[src/rtl/ident_scanner.sv]
// Registered scanner for identifiers (letter run followed by digits) with length, overflow and
// end-of-token reporting. Define IDENT_UNDERSCORE_EN to class '_' (0x5F) as a letter.
module ident_scanner #(
    parameter int MIN_ALPHA = 1,
    parameter int MAX_LEN   = 31,
    parameter int LEN_W     = 5,
    parameter int STRICT    = 0
) (
    input  logic             clk,
    input  logic             rst_n,
    input  logic             char_valid,
    input  logic [7:0]       char,
    output logic             out,
    output logic [LEN_W-1:0] id_len,
    output logic             overflow,
    output logic             tok_done,
    output logic [LEN_W-1:0] tok_len,
    output logic             tok_ok
);

    typedef enum logic [1:0] {IDLE, ALPHA, DIGIT, SKIP} state_e;
    typedef enum logic [1:0] {CL_LET, CL_DIG, CL_DLM} cls_e;

    localparam logic [LEN_W-1:0] MAX_L   = LEN_W'(MAX_LEN);
    localparam logic [LEN_W-1:0] ONE_L   = LEN_W'(1);
    localparam logic [LEN_W-1:0] ZERO_L  = '0;
    localparam logic [3:0]       MIN_A   = 4'(MIN_ALPHA);
    localparam logic [3:0]       ARUN_MX = 4'd15;
    localparam state_e           ABORT_S = (STRICT != 0) ? SKIP : IDLE;

    function automatic cls_e classify(input logic [7:0] c);
        cls_e r;
        r = CL_DLM;
        if ((c >= 8'h41 && c <= 8'h5A) || (c >= 8'h61 && c <= 8'h7A))
            r = CL_LET;
        else if (c >= 8'h30 && c <= 8'h39)
            r = CL_DIG;
`ifdef IDENT_UNDERSCORE_EN
        else if (c == 8'h5F)
            r = CL_LET;
`endif
        return r;
    endfunction

    state_e           state_q, state_d;
    logic [3:0]       arun_q, arun_d;
    logic [LEN_W-1:0] len_q, len_d;
    logic             ovf_q, ovf_d;
    logic             out_q, out_d;
    logic             done_q, done_d;
    logic [LEN_W-1:0] tok_len_q, tok_len_d;
    logic             tok_ok_q, tok_ok_d;

    cls_e             cls;
    logic             len_at_max;
    logic [LEN_W-1:0] len_inc;
    logic [3:0]       arun_inc;
    logic             qual;

    assign cls        = classify(char);
    assign len_at_max = (len_q >= MAX_L);
    // Growing past MAX_LEN pins the length and latches overflow instead of wrapping
    assign len_inc    = len_at_max ? MAX_L : (len_q + ONE_L);
    assign arun_inc   = (arun_q == ARUN_MX) ? ARUN_MX : (arun_q + 4'd1);

    always_comb begin
        state_d   = state_q;
        arun_d    = arun_q;
        len_d     = len_q;
        ovf_d     = ovf_q;
        out_d     = out_q;
        done_d    = 1'b0;
        tok_len_d = tok_len_q;
        tok_ok_d  = tok_ok_q;
        qual      = 1'b0;

        if (char_valid) begin
            unique case (state_q)
                IDLE: begin
                    if (cls == CL_LET) begin
                        state_d = ALPHA;
                        len_d   = ONE_L;
                        arun_d  = 4'd1;
                        ovf_d   = 1'b0;
                    end else if (cls == CL_DIG) begin
                        state_d = ABORT_S;
                    end
                end
                ALPHA: begin
                    if (cls == CL_LET) begin
                        arun_d = arun_inc;
                        len_d  = len_inc;
                        ovf_d  = ovf_q | len_at_max;
                    end else if (cls == CL_DIG) begin
                        if (arun_q >= MIN_A) begin
                            state_d = DIGIT;
                            len_d   = len_inc;
                            ovf_d   = ovf_q | len_at_max;
                            qual    = 1'b1;
                        end else begin
                            // Too few letters: the candidate is dropped without a token report
                            state_d = ABORT_S;
                            len_d   = ZERO_L;
                            ovf_d   = 1'b0;
                            arun_d  = 4'd0;
                        end
                    end else begin
                        state_d   = IDLE;
                        done_d    = 1'b1;
                        tok_len_d = len_q;
                        tok_ok_d  = 1'b0;
                        len_d     = ZERO_L;
                        ovf_d     = 1'b0;
                        arun_d    = 4'd0;
                    end
                end
                DIGIT: begin
                    if (cls == CL_DIG) begin
                        len_d = len_inc;
                        ovf_d = ovf_q | len_at_max;
                        qual  = 1'b1;
                    end else if (cls == CL_LET) begin
                        state_d = ALPHA;
                        arun_d  = 4'd1;
                        len_d   = len_inc;
                        ovf_d   = ovf_q | len_at_max;
                    end else begin
                        state_d   = IDLE;
                        done_d    = 1'b1;
                        tok_len_d = len_q;
                        tok_ok_d  = ~ovf_q;
                        len_d     = ZERO_L;
                        ovf_d     = 1'b0;
                        arun_d    = 4'd0;
                    end
                end
                SKIP: begin
                    if (cls == CL_DLM)
                        state_d = IDLE;
                end
            endcase
            out_d = qual & ~ovf_d;
        end
    end

    always_ff @(posedge clk or negedge rst_n) begin
        if (!rst_n) begin
            state_q   <= IDLE;
            arun_q    <= 4'd0;
            len_q     <= ZERO_L;
            ovf_q     <= 1'b0;
            out_q     <= 1'b0;
            done_q    <= 1'b0;
            tok_len_q <= ZERO_L;
            tok_ok_q  <= 1'b0;
        end else begin
            state_q   <= state_d;
            arun_q    <= arun_d;
            len_q     <= len_d;
            ovf_q     <= ovf_d;
            out_q     <= out_d;
            done_q    <= done_d;
            tok_len_q <= tok_len_d;
            tok_ok_q  <= tok_ok_d;
        end
    end

    assign out      = out_q;
    assign id_len   = len_q;
    assign overflow = ovf_q;
    assign tok_done = done_q;
    assign tok_len  = tok_len_q;
    assign tok_ok   = tok_ok_q;

endmodule

[config.mk]
export PLATFORM = ihp-sg13g2
export DESIGN_NAME = ident_scanner
export DESIGN_NICKNAME = d
export VERILOG_FILES = /design/src/rtl/ident_scanner.sv
export SDC_FILE = /design/constraint.sdc
export NUM_CORES = 1
export LEC_CHECK = 0
export BUFFER_PORTS_ARGS = -buffer_cell sg13g2_buf_2
export CORE_AREA = 22 22 85 88
export CTS_CLUSTER_DIAMETER = 40
export DETAILED_ROUTE_END_ITERATION = 12
export DIE_AREA = 0 0 107 110
export HOLD_SLACK_MARGIN = 0.05
export PLACE_DENSITY = 0.79
export SETUP_SLACK_MARGIN = 0.2
export SKIP_CTS_REPAIR_TIMING = 1
export SLEW_MARGIN = 20
export SYNTH_ARGS = -nofsm -noshare
export SYNTH_HDL_FRONTEND = slang
export SYNTH_SLANG_ARGS = --single-unit
[constraint.sdc]
create_clock -name clk -period 2.2 [get_ports clk]
set_clock_uncertainty 0.05 [all_clocks]
set_input_delay 0.22 -clock clk [delete_from_list [all_inputs] [get_ports clk]]
set_output_delay 0.22 -clock clk [all_outputs]
set_load 0.05 [all_outputs]
== Yosys cells after proc, flatten, opt, wreduce, memory -nomap -nowiden ==
Index checks and enable logic that the tools add are counted.

* Output and inout port bits: 14
* Input bits: 11
* Bits in registers: 20

* Reduce and logical (&&, ||, !) cells: 12
* Multiplexer cells: 57
* Add/subtract/negate cells: 2
* Order comparisons: 8
* Equal/unequal tests: 14
* Bitwise gates (word level): 4

{| class="wikitable"
|+ Operators by type and width
! cell !! number
|-
| $mux W5 || 11
|-
| $mux W4 || 6
|-
| $mux W1 || 23
|-
| $mux W2 || 9
|-
| $ge A8 B7 Y1 const B || 2
|-
| $le A8 B7 Y1 const B || 2
|-
| $pmux W5 S3 || 1
|-
| $ne A2 B2 Y1 const B || 6
|-
| $pmux W4 S3 || 1
|-
| $pmux W5 S2 || 1
|-
| $reduce_and A5 Y1 || 2
|-
| $ge A8 B6 Y1 const B || 1
|-
| $le A8 B6 Y1 const B || 1
|-
| $pmux W2 S4 || 1
|-
| $eq A2 B2 Y1 const B || 3
|-
| $pmux W1 S2 || 3
|-
| $reduce_and A6 Y1 || 1
|-
| $add A5 B1 Y5 const B || 1
|-
| $ge A5 B5 Y1 const B || 1
|-
| $add A4 B1 Y4 const B || 1
|-
| $eq A2 B1 Y1 const B || 2
|-
| $eq A4 B4 Y1 const B || 1
|-
| $ge A4 B1 Y1 const B || 1
|-
| $logic_not A2 Y1 || 2
|-
| 11 further kinds || 14
|}

== Depth between registers and ports, before layout ==
Gate-level depths: netlist of run 1.

* Word-level depth: 11
* Depth in mapped cells: 8

== Least setup slack after synthesis of run 1 ==
No wires, ideal clock.

* Kind: input -> register
* From: input port char[0]
* To: register len_q[2] (netlist: id_len[2])
* Arrival time: 1.064 ns
* Setup time: 0.130 ns
* Slack: 0.956 ns
* Stages on the path: 8
* Data required time: 2.020 ns
* Path buffers: 2
* Path through: a21o_1 -> a221oi_1 -> buf_4 -> nand2b_2 -> and3_1 -> buf_8 -> nand3_1 -> a22oi_1

* Longest elaborated chain between the ends: 8
* Elaborated cells between the ends (all ways): 21
* Classes of those cells: 6 x order compare; 2 x eq/ne; 7 x mux; 6 x reduce/logical

{| class="wikitable"
|+ Ends and longest elaborated chain
! element !! RTL line !! source
|-
| start: declaration || 12 || <nowiki>input logic [7:0] char,</nowiki>
|-
| $ge A8 B6 Y1 (tied with other cells) || 36 || <nowiki>else if (c >= 8'h30 && c <= 8'h39)</nowiki>
|-
| $logic_and A1 B1 Y1 (on tied branches) || 36, 34 ||
|-
| $mux W2 / $logic_or A1 B1 Y1 (equally long branches) || 36, 34 ||
|-
| $mux W2 * || 34 || <nowiki>if ((c >= 8'h41 && c <= 8'h5A) || (c >= 8'h61 && c <= 8'h7A))</nowiki>
|-
| $eq A2 B1 Y1 / $logic_not A2 Y1 (equally long branches) || -- ||
|-
| $mux W5 (on tied branches) || 94, 122 ||
|-
| $mux W5 (on tied branches) || 90, 118 ||
|-
| $pmux W5 S3 || 78 || <nowiki>unique case (state_q)</nowiki>
|-
| end signal: assignment || 159 || <nowiki>len_q <= len_d;</nowiki>
|-
| end: declaration || 47 || <nowiki>logic [LEN_W-1:0] len_q, len_d;</nowiki>
|}

Mark *: on every way between the ends. The rest lies on a longest branch, timed or not.
A chain may end at the register's enable or synchronous reset.

== Worst setup path in the final report of run 1 ==
* From: input port char[1]
* To: register len_q[2] (netlist: id_len[2])

The elaborated chain is that of the path after synthesis.

==> results of run 1 <==
==> power by group <==
group	total [mW]	internal [mW]	switching (mW)
Combinational	0.279	0.0949	0.184
Clock	0.117	0.0451	0.0717
Sequential	0.669	0.613	0.0563
==> worst reg2reg max path: stages, from the launching register on <==
cell	delay, ps
sg13g2_dfrbpq_1	250
sg13g2_buf_1	160
sg13g2_nand2b_1	130
sg13g2_nor2_1	80
sg13g2_nand2_1	90
sg13g2_nand3_1	250
sg13g2_nor2_1	140
sg13g2_o21ai_1	80
==> kinds of logic after synthesis <==
family / synth area share (%)
muxes: 6.04
and+or+nand+nor: 22.4
buffers and inverters: 8.28
AOI/OAI and AO/OA: 16.6
DFF: 46.6
==> routing by layer <==
metal	part of all wire (%)	global-route usage, %	vias up
Metal3	43	7.07	36
Metal2	52	12.7	464
Metal4	4.9	0	0
Metal1	-	-	542
Metal5	0	0	-
==> area by class of cell <==
cell class | instances | area (sq um)
clock buffer | 5 | 45.4
fill | 235 | 1730
inverter | 14 | 76.2
multi-input combinational | 95 | 949
sequential | 20 | 980
timing repair buffer | 30 | 261
==> layout by cell type, fill, tap and decap left out, drive strengths merged, types with 3 or more instances in the layout <==
master | netlist | final
nand3 | 8 | 8
inv | 14 | 14
nand2b | 7 | 7
buf | 6 | 35
o21ai | 15 | 15
nand2 | 10 | 10
mux2 | 7 | 7
dfrbpq | 20 | 20
a21oi | 9 | 9
nor2 | 16 | 16
a22oi | 6 | 6
a21o | 3 | 3
and2 | 3 | 3
==> through the flow <==
stage          worst slack [ps]  hold WS [ps]  std cells  total power, mW  instance area, sq um
2_1_floorplan               956           234        135            0.869                  2100
6_report                    848           175        164             1.06                  2310
3_5_place_dp                664           240        159            0.957                  2270
5_1_grt                     747           157        164             1.11                  2310
3_3_place_gp                724           236        159            0.946                  2270
4_1_cts                     862           172        164             1.07                  2310
==> flip-flops by register name, indices dropped and copies added (netlist names) <==
register	flops
arun_q	4
id_len	5
out	1
overflow	1
state_q	2
tok_done	1
tok_len	5
tok_ok	1
==> worst min path at each step <==
| stage | startpoint | endpoint | slack (ps) | cells after the start |
|---|---|---|---|---|
| after floorplan | arun_q[2] | arun_q[2] | 230 | 2 |
| after global placement | out | out | 240 | 2 |
| after detailed placement | out | out | 240 | 2 |
| after CTS | char[5] | state_q[1] | 170 | 3 |
| after global routing | char[5] | state_q[1] | 160 | 3 |
| final | char[5] | state_q[1] | 170 | 3 |
==> results, run 1 <==
- The run finished with clean final reports.
- The reg-to-reg startpoint is state_q[1].
- Input and output buffers added on the ports amount to 24.
- Setup violations remaining at the end of the flow were counted as 0.
- Yosys attributes the largest share of cell area to sg13g2_dfrbpq_1 47%, sg13g2_o21ai_1 6.5%, sg13g2_mux2_1 6.0%.
- For the worst-skew pair, the clock arrives at the later sink with an insertion delay of 190 ps.
- The total CTS buffers is 5.
- For this run, the number of Yosys warnings is 1.
- The worst setup path is launched from an input port.
- For this run, the register share of the synthesized area comes to 46.6%.
- The initial antenna violation count is 0.
- The reg-to-reg critical path endpoint is overflow.
- The tool flagged a number of max-cap violations equal to 0.
- Along the worst path, the maximum fanout reaches 8.
- The last weighted congestion value of the routability-driven placer is 0.523.
- After detailed routing, the number of remaining DRC violations is 0.
- The buffer and inverter count on the worst path is 1.
- The most used flip-flop cell after synthesis is sg13g2_dfrbpq_1.
- The length of the first detailed-routing pass in iterations is 4.
- The critical path in this run is classified as input port to flop.
- The global-route wire length before repair is 6110 um.
- The analysis attributes to cell leakage a power of 115 nW.
- Entering global routing, the biggest net connects 9 pins.
- The worst hold path belongs to the class input port to flop.
- The post-layout minimum cycle time is 1350 ps.
- The via count of the first global-routing pass is 983.
- The worst reg-to-reg path cell count is 7.
- After the first detailed-routing iteration, the DRC count stood at 60.
- The fraction of final layout cells sized beyond drive strength 1 is 19.5%.
- The kind of cell with the highest combined delay along the critical path is compound AO/OA/AOI/OAI gates.
- The endpoint of the most critical setup path is id_len[2].
- The logic depth of the worst path, buffers included is 7.
- The cell count after synthesis came out at 135.
- The critical path goes through buf_2 -> a21o_1 -> a221oi_1 -> nand2b_2 -> and3_1 -> nand3_1 -> a22oi_1.
- For the worst setup path, the data required time is 2210 ps.
- In this run, synthesis produced a sequential element count of 20.
- After synthesis, the netlist uses 25 different library cells.
- The area enclosed by the die boundary is 11,800 sq um.
- The number of sinks on the clock net is 20.
- The number of nets produced by synthesis is 146.
- sg13g2_dfrbpq_1 takes more of the synthesized area than any other cell.
- The tightest slew margin relative to the limit is 83.1%.
- The die is 110 um tall.
- In this run the register-to-register setup slack is 860 ps.
- The clock root buffer is sg13g2_buf_2.
- The highest cell delay on the worst timing path is 370 ps.
- The repair_antennas step left the layout with diodes totalling 0.
- The boundary pin count is 25.
- Cells fill 57.2% of the core in the end.
- The source of the critical timing path is char[1].
- The number of max-fanout violations in the final report is 0.
- The area growth from synthesis to layout is 9.92%.
- The maximum vdd ir drop is 1510 uV.
- The core box area is 4040 sq um.
- The cell area after technology mapping is 2100 sq um.
- In the routed layout, each cell is associated on average with a via count of 6.35.
- The average wire per standard cell is 23.6 um.
- Detailed routing placed a total of 1650 um of wire on Metal3.
- The power density normalized to cell area is 461 nW/um^2.
- The wire length on Metal4 is 188 um.
- The H-tree depth is 2.
- The slowest stage of the critical path is the sg13g2_a221oi_1 cell.
- Summed over all layers, the routed wires come to 3870 um.
- Based on the critical path, the design can be clocked at up to 740 MHz.
- Counting instances in the post-synthesis netlist gives the leading cell types as 20 x sg13g2_dfrbpq_1, 15 x sg13g2_nor2_1, 15 x sg13g2_o21ai_1.
- The synthesized design devotes to its leading area cell type 46.6% of total area.
- The number of vias in the routed layout is 1,042.
- STA classifies the critical path endpoint as a flop.
- The number of nets in the layout is 177.
- The count of endpoints failing hold in the final timing report is 0.
- TritonCTS built the clock tree.
- The cell with the most instances after synthesis is sg13g2_dfrbpq_1.
- In the final timing run, aggregate negative setup slack is 0 ps.
- The number of buffers on the longest clock path is 2.
- The initial core utilization is 52.0%.
- The total number of placement rows is 17.
- In the global route stage, overall resource usage came out at 4.79%.
- The flow inserted 0 tap cells.
- The count of pins over their slew limit is 0.
- A synthesized cell averages 15.6 sq um.
- Clock-pin slew was measured on the worst setup and hold paths at 60 ps.
- The half-perimeter wire length after detailed placement is 3070 um.
- The total congestion overflow is 0.
- The worst path uses 61.5% of the clock period.
- The count of nets left with antenna violations once routing finished came out at 0.
- Setup repair after global routing left no endpoint under its margin.
- The overall die width is 107 um.
- The arrival time at the worst endpoint is 1360 ps.
- The slew at the pin closest to its max-slew limit is 424 ps.
- The detailed router put a total of 2030 um of wire on Metal2.
No activity file was read; power rests on OpenSTA's default activity.
==> run 2, diff against run 1 <==
Settings changed: ABC_AREA set to 1, PLACE_DENSITY 0.79 to 0.77.
Clock period 2.2 ns to 1.4 ns, I/O delays scaled along.
==> run 2 against run 1 <==
Core utilization up 1.6 points. Via count up 1.4%. First-iteration DRC count down 28%. Final area up 2.8%. Register-to-register slack worse by 580 ps. Sequential cell count unchanged. Worst setup slack worse by 560 ps. Non-clock buffer count up 4. Power up 62%. Wire length down 5.2%. Combinational power up 90%. Hold slack worse by 49 ps.
==> results, run 2 <==
- The most common cell in the synthesized netlist is sg13g2_nor2_1.
- The die height came to 110 um (unchanged).
- The number of input and output port buffers inserted was 24 (unchanged).
- The initial core utilization is 50.0% (-2.0 points).
- The boundary pin count is 25 (unchanged).
- Dividing the final minimum period by the clock period gives 79.8%.
- STA classifies the critical path endpoint as a flop.
- The setup TNS is 0 ps (unchanged).
- The count of endpoints failing hold in the final timing report is 0 (unchanged).
- The total of max-cap violations came to 0 (unchanged).
- The reg-to-reg startpoint is state_q[1].
- The number of buffers on the longest clock path is 2 (unchanged).
- The detailed router's first-iteration violation count is 43 (-28%).
- The power density normalized to cell area is 727 nW/um^2 (+58%).
- The maximum fanout encountered on the critical timing path is 8 (unchanged).
- The source of the critical timing path is state_q[1].
- The most used flip-flop cell after synthesis is sg13g2_dfrbpq_1.
- The post-route worst setup slack is 283 ps (-565 ps).
- TritonCTS built the clock tree.
- The number of sinks on the clock net came to 20 (unchanged).
- The via count of the first global-routing pass came to 986 (+0.31%).
- The sequential fraction of the synthesis area was 48.5% (+1.9 points).
- The half-perimeter wire length after detailed placement is 2820 um (-8.2%).
- The remaining antenna violation count came to 0 (unchanged).
- Setup repair after global routing could not meet its margin everywhere.
- The clock network latency to the later pin of the worst-skew pair came to 190 ps (about the same).
- The number of vias in the routed layout is 1,057 (+1.4%).
- The required arrival time at the worst endpoint is 1410 ps (-800 ps).
- The overall routed net length is 3670 um (-5.2%).
- The average wire per standard cell is 19.5 um (-17%).
- The area growth from synthesis to layout is 17.6%.
- The pre-CTS worst setup slack is 204 ps (-460 ps).
- The largest total area in the synthesized netlist belongs to sg13g2_dfrbpq_1.
- The min-delay analysis places its worst path in the category input port to asynchronous set/reset pin.
- The final cell area excluding filler cells is 2380 sq um (+2.8%).
- The well tap count is 0 (unchanged).
- The overall track demand over capacity in global routing is 4.46% (-0.33 points).
- The instance count of the mapped netlist came to 150 (+11%).
- Subtracting the final worst setup slack from the clock period gives 1120 ps.
- The cell area after technology mapping is 2020 sq um (-3.9%).
- The share of the core filled with cells in the final layout is 58.8% (+1.6 points).
- The mean instance size in the synthesized netlist is 13.5 sq um (-13%).
- The total number of yosys warnings came to 1 (unchanged).
- The setup violation total in the final timing report is 0 (unchanged).
- The proportion of netlist area held by the largest area contributor is 48.5% (+1.9 points).
- The number of nets produced by synthesis was 161 (+10%).
- The kind of critical path is flop to flop.
- The slew at the pin closest to its max-slew limit is 236 ps (-188 ps).
- The total congestion overflow is 0 (unchanged).
- The last weighted congestion value of the routability-driven placer is 0.456 (-13%).
- By count the netlist is led by 26 x sg13g2_nor2_1, 25 x sg13g2_inv_1, 24 x sg13g2_nand2_1.
- The clock-pin slew reported for the worst setup and hold paths after clock tree synthesis is 60 ps (about the same).
- The core box area is 4040 sq um (unchanged).
- The number of max-fanout violations in the final report is 0 (unchanged).
- The achievable frequency is 895 MHz.
- The category of the worst setup path launch point is a flop.
- The global-route wire length before repair is 5700 um (-6.7%).
- The H-tree depth is 2 (unchanged).
- The flow ran to the end, and the final reports show no timing, DRC or antenna violations.
- The number of nets in the layout was 201 (+14%).
- The total number of placement rows was 17 (unchanged).
- The synthesized flop and latch total is 20 (unchanged).
- The overall die width is 107 um (unchanged).
- The cell sitting at the root of the clock tree is a sg13g2_buf_2.
- The fraction of final layout cells sized beyond drive strength 1 came to 26.1% (+6.6 points).
- The via count normalized by instance count is 5.62 (-12%).
- The count of pins over their slew limit is 0 (unchanged).
- The initial antenna violation count came to 0 (unchanged).
- The total CTS buffers is 5 (unchanged).
- The leakage power figure came to 111 nW (-3.8%).
- The length of the first detailed-routing pass in iterations is 4 (unchanged).
- The arrival time at the worst endpoint came to 1130 ps (-230 ps).
- In the post-synthesis netlist, the biggest area contributors are sg13g2_dfrbpq_1 48%, sg13g2_nor2_1 9.3%, sg13g2_nand2_1 8.6%.
- The tightest slew margin relative to the limit was 90.6% (+7.5 points).
- The area enclosed by the die boundary is 11,800 sq um (unchanged).
- The maximum vdd ir drop is 4410 uV (+190%).
- The number of design rule violations left after detail routing came to 0 (unchanged).
- The library cell used most frequently in the layout, excluding fill and tap cells, is sg13g2_buf_2.
- The largest net degree at the start of global routing is 9 (unchanged).
- The instance area at placement is 2250 sq um (-0.56%).
- The antenna cell count is 0 (unchanged).
- In the layout the commonest cells are 31 x sg13g2_buf_2, 25 x sg13g2_inv_1, 23 x sg13g2_nor2_1, 23 x sg13g2_nand2_1, 19 x sg13g2_dfrbpq_1.
- The post-synthesis cell type count is 16 (-36%).
## run 2: cell types whose count changed after synthesis, sizes merged, moves of 5 or more
cell	before	now
a22oi	6	0
buf	6	1
inv	14	26
mux2	7	2
nand2	10	26
nand2b	7	2
nor2	16	32
## run 2: where the power goes
group | internal (mW) | switching (mW)
clock | 0.0711 | 0.115
combinational | 0.176 | 0.353
sequential | 0.950 | 0.0622
total | 1.20 | 0.531
## run 2: metal layers
layer	share of wire, %	wire length [um]	track usage, %	up-vias
Metal3	36	1330	5.92	29
Metal5	0.11	4	0	-
Metal1	-	-	-	561
Metal4	3.4	126	0	2
Metal2	60	2200	12.7	465
## run 2: final timing paths
kind / end / slack [ps] / cells past startpoint
hold reg to reg: tok_ok / 250 / 2
setup reg to reg: arun_q[1] / 280 / 8
max in group asynchronous: id_len[3] / 870 / 2
min in group clk: out / 130 / 3
setup / recovery: arun_q[1] / 280 / 8
hold / removal: tok_len[2] / 130 / 1
## run 2: logic make-up after synthesis
logic type / Yosys count / share of synthesized area [%]
AND/OR/NAND/NOR: 77 / 31.1
multiplexers: 2 / 1.80
AO/OA/AOI/OAI: 24 / 10.8
flip-flops: 20 / 48.5
buffers and inverters: 27 / 7.81
## run 2: worst max-delay path: stages (launching register included)
cell	delay, ps
sg13g2_dfrbpq_1	220
sg13g2_inv_1	90
sg13g2_nor2_2	70
sg13g2_inv_1	50
sg13g2_o21ai_1	90
sg13g2_nand2b_1	120
sg13g2_nor2_2	160
sg13g2_nand2_1	90
sg13g2_o21ai_1	50
## run 2: cell type report
cell class | instances | area [sq um]
fillers | 242 | 1660
flip-flops and latches | 20 | 982
multi-input cells | 103 | 913
repair buffers | 34 | 294
inverters | 26 | 143
clock buffers | 5 | 45.4
## run 2: per-stage QoR
step | hold slack (ps) | total power, mW | instances
6_report | 126 | 1.73 | 188
5_1_grt | 115 | 1.80 | 188
4_1_cts | 121 | 1.71 | 182
3_5_place_dp | 243 | 1.53 | 177
3_3_place_gp | 241 | 1.52 | 177
2_1_floorplan | 187 | 1.38 | 150
==> run 3, diff against run 2 <==
Settings changed: CORE_AREA 22 22 85 88 to not set, CORE_MARGIN set to 22, CORE_UTILIZATION set to 49, DIE_AREA 0 0 107 110 to not set, PLACE_DENSITY 0.77 to 0.76.
Clock period 1.4 ns to 1 ns, I/O delays scaled along.
==> run 3 against run 2 <==
Clock-buffer cell count increased by 3. Global-route usage increased by 0.45 points. Critical path depth fell by 1. Sequential cell count unchanged. Sequential power increased by 41%. Sequential share of layout area down 3.9 points. First-iteration DRC count fell by 7.0%. The run now ends with negative setup slack unresolved.
==> results, run 3 (same netlist as run 2, synthesis figures left out) <==
- The arrival time at the worst endpoint is 1120 ps (about the same).
- The average wire per standard cell is 19.8 um (+1.5%).
- The number of sinks on the clock net is 20 (unchanged).
- The multi-input combinational cell area is 963 sq um (+5.6%).
- The total number of placement rows is 16 (-1).
- The worst reg-to-reg path cell count is 7 (-1).
- The sum of routed wire segments on Metal2 is 2360 um (+7.1%).
- The register-to-register setup slack came to -90 ps (-370 ps).
- The setup TNS is -637 ps (-637 ps).
- The achievable frequency is 919 MHz (+2.7%).
- The number of buffers on the longest clock path is 2 (unchanged).
- The pre-CTS worst setup slack came to -161 ps (-365 ps).
- The slew at the pin closest to its max-slew limit came to 195 ps (-40.9 ps).
- The maximum fanout encountered on the critical timing path is 4 (-4).
- The remaining antenna violation count is 0 (unchanged).
- The maximum vdd ir drop came to 7910 uV (+79%).
- The reg-to-reg startpoint is state_q[1].
- Setup repair after global routing could not meet its margin everywhere.
- Leaving out fill and tap cells, the most frequent cells in the layout are 31 x sg13g2_buf_2, 28 x sg13g2_buf_1, 22 x sg13g2_inv_1, 19 x sg13g2_nor2_1, 18 x sg13g2_nand2_1.
- The top routing layer in use is Metal4.
- The fraction of final layout cells sized beyond drive strength 1 is 34.6% (+8.5 points).
- TritonCTS built the clock tree.
- The via count normalized by instance count was 5.32 (-5.3%).
- The number of input and output port buffers inserted is 24 (unchanged).
- The post-layout minimum cycle time is 1090 ps (-29.2 ps).
- The tightest slew margin relative to the limit is 92.2% (+1.6 points).
- STA classifies the critical path endpoint as a flop.
- The final cell area excluding filler cells is 2650 sq um (+12%).
- The clock root buffer is sg13g2_buf_2.
- The clock network latency to the later pin of the worst-skew pair is 190 ps (about the same).
- The category of the worst setup path launch point is a flop.
- The post-route worst setup slack is -87.7 ps (-371 ps).
- The initial antenna violation count is 0 (unchanged).
- Compared with the post-synthesis result, the final layout area differs by 31.3%.
- Broken down by cell family, the worst path's largest delay share belongs to simple AND/OR/NAND/NOR gates.
- The area enclosed by the die boundary was 11,700 sq um (-0.49%).
- The number of nets in the layout is 221 (+10%).
- Leaving out fill and tap cells, the most frequent cell in the layout is sg13g2_buf_2.
- Following the worst setup path forward leads to its endpoint at tok_len[0].
- The reg-to-reg critical path endpoint is tok_len[0].
- The global-route wire length before repair is 6460 um (+13%).
- The number of fill cells is 189 (-22%).
- The count of pins over their slew limit came to 0 (unchanged).
- The overall die width came to 108 um (+1.1%).
- The die height is 108 um (-1.6%).
- The overall routed net length is 4170 um (+14%).
- The logic depth of the worst path, buffers included is 7 (-1).
- The number of vias in the routed layout is 1,123 (+6.2%).
- The number of max-fanout violations in the final report is 0 (unchanged).
- The checks that failed: negative setup slack.
- The antenna cell count came to 0 (unchanged).
- Traced cell by cell, the critical path runs through inv_4 -> nor2_2 -> nor2_2 -> nor2_2 -> nor2b_2 -> buf_1 -> mux2_1.
- The half-perimeter wire length after detailed placement came to 3130 um (+11%).
- The length of the first detailed-routing pass in iterations was 4 (unchanged).
- The setup violation total in the final timing report is 16 (+16).
- The wire length on Metal4 is 126 um (unchanged).
- The well tap count is 0 (unchanged).
- The overall track demand over capacity in global routing was 4.91% (+0.45 points).
- The core box area is 3860 sq um (-4.4%).
- The number of design rule violations left after detail routing is 0 (unchanged).
- The count of endpoints failing hold in the final timing report came to 0 (unchanged).
- The source of the critical timing path is state_q[1].
- The highest cell delay on the worst timing path was 230 ps (about the same).
- The boundary pin count is 25 (unchanged).
- The kind of critical path is flop to flop.
- The buffer and inverter count on the worst path was 2 (unchanged).
- The instance area at placement came to 2440 sq um (+8.3%).
- The flip-flop and latch area is 992 sq um (+1.1%).
- The total congestion overflow is 0 (unchanged).
- The total of max-cap violations is 0 (unchanged).
- The via count of the first global-routing pass came to 1,110 (+13%).
- The clock-pin slew reported for the worst setup and hold paths after clock tree synthesis is 70 ps (about the same).
- Among all stages on the critical path, the largest delay is contributed by sg13g2_dfrbpq_2.
- The placed instance count is 195 (+10%).
- The part of the cycle the worst path needs was 109% (+29 points).
- The largest net degree at the start of global routing is 9 (unchanged).
- The total Metal3 wirelength after detailed routing is 1690 um (+27%).
- The path class of the tightest hold or removal check is input port to flop.
- The start point of the worst hold path is char_valid.
- The worst hold path was traced through 3 stages.
- The last weighted congestion value of the routability-driven placer is 0.501 (+9.8%).
- The power density normalized to cell area is 989 nW/um^2 (+36%).
- The flow ran to the end, but the final reports show violations.
- The H-tree depth came to 2 (unchanged).
- The total CTS buffers is 5 (unchanged).
- The required arrival time at the worst endpoint was 1030 ps (-380 ps).
- The leakage power figure is 93.0 nW (-16%).
- The initial core utilization is 52.3% (+2.3 points).
- The detailed router's first-iteration violation count is 40 (-7.0%).
- The most frequent cell on the critical path is sg13g2_nor2_2.
- The filler-free cell count of the finished design is 211 (+12%).
- The final-layout worst hold slack came to 83.4 ps (-42.6 ps).
==> run 3: cell types whose count changed in the layout (fill, tap and decap cells not counted), sizes merged <==
cell / delta
buf: +23
==> run 3: worst min path at each step <==
stage / end
final: out
after global routing: id_len[2]
after CTS: out
after global placement: tok_len[3]
after detailed placement: tok_ok
after floorplan: arun_q[0]
==> run 3: stage by stage <==
| stage | utilization (%) | total power, mW |
|---|---|---|
| final | 68.8 | 2.63 |
| after global routing | 68.8 | 2.75 |
| after CTS | 64.9 | 2.54 |
| after detailed placement | 63.2 | 2.23 |
| after global placement | 63.2 | 2.21 |
| after floorplan | - | 1.97 |
==> run 3: cell type report <==
| class | count | area share (%) |
|---|---|---|
| clock buffer | 8 | 2.53 |
| timing repair buffer | 54 | 18.0 |
| multi-input combinational | 103 | 36.3 |
| inverter | 26 | 5.74 |
| sequential | 20 | 37.4 |
==> run 3: layer usage <==
metal,vias up,global-route usage (%)
Metal5,-,0
Metal3,26,7.22
Metal2,492,13.2
Metal1,605,-
Metal4,0,0
==> run 3: worst register-to-register path, stage by stage, from the launching register on <==
cell and delay (ps):
sg13g2_dfrbpq_2 230, sg13g2_inv_4 30, sg13g2_nor2_2 90, sg13g2_nor2_2 70
sg13g2_nor2_2 70, sg13g2_nor2b_2 170, sg13g2_buf_1 120, sg13g2_mux2_1 150
==> run 3: report_power, final <==
part           internal (mW)  switching (mW)
clock                  0.133           0.187
combinational          0.330           0.555
sequential              1.33          0.0859
total                   1.80           0.828
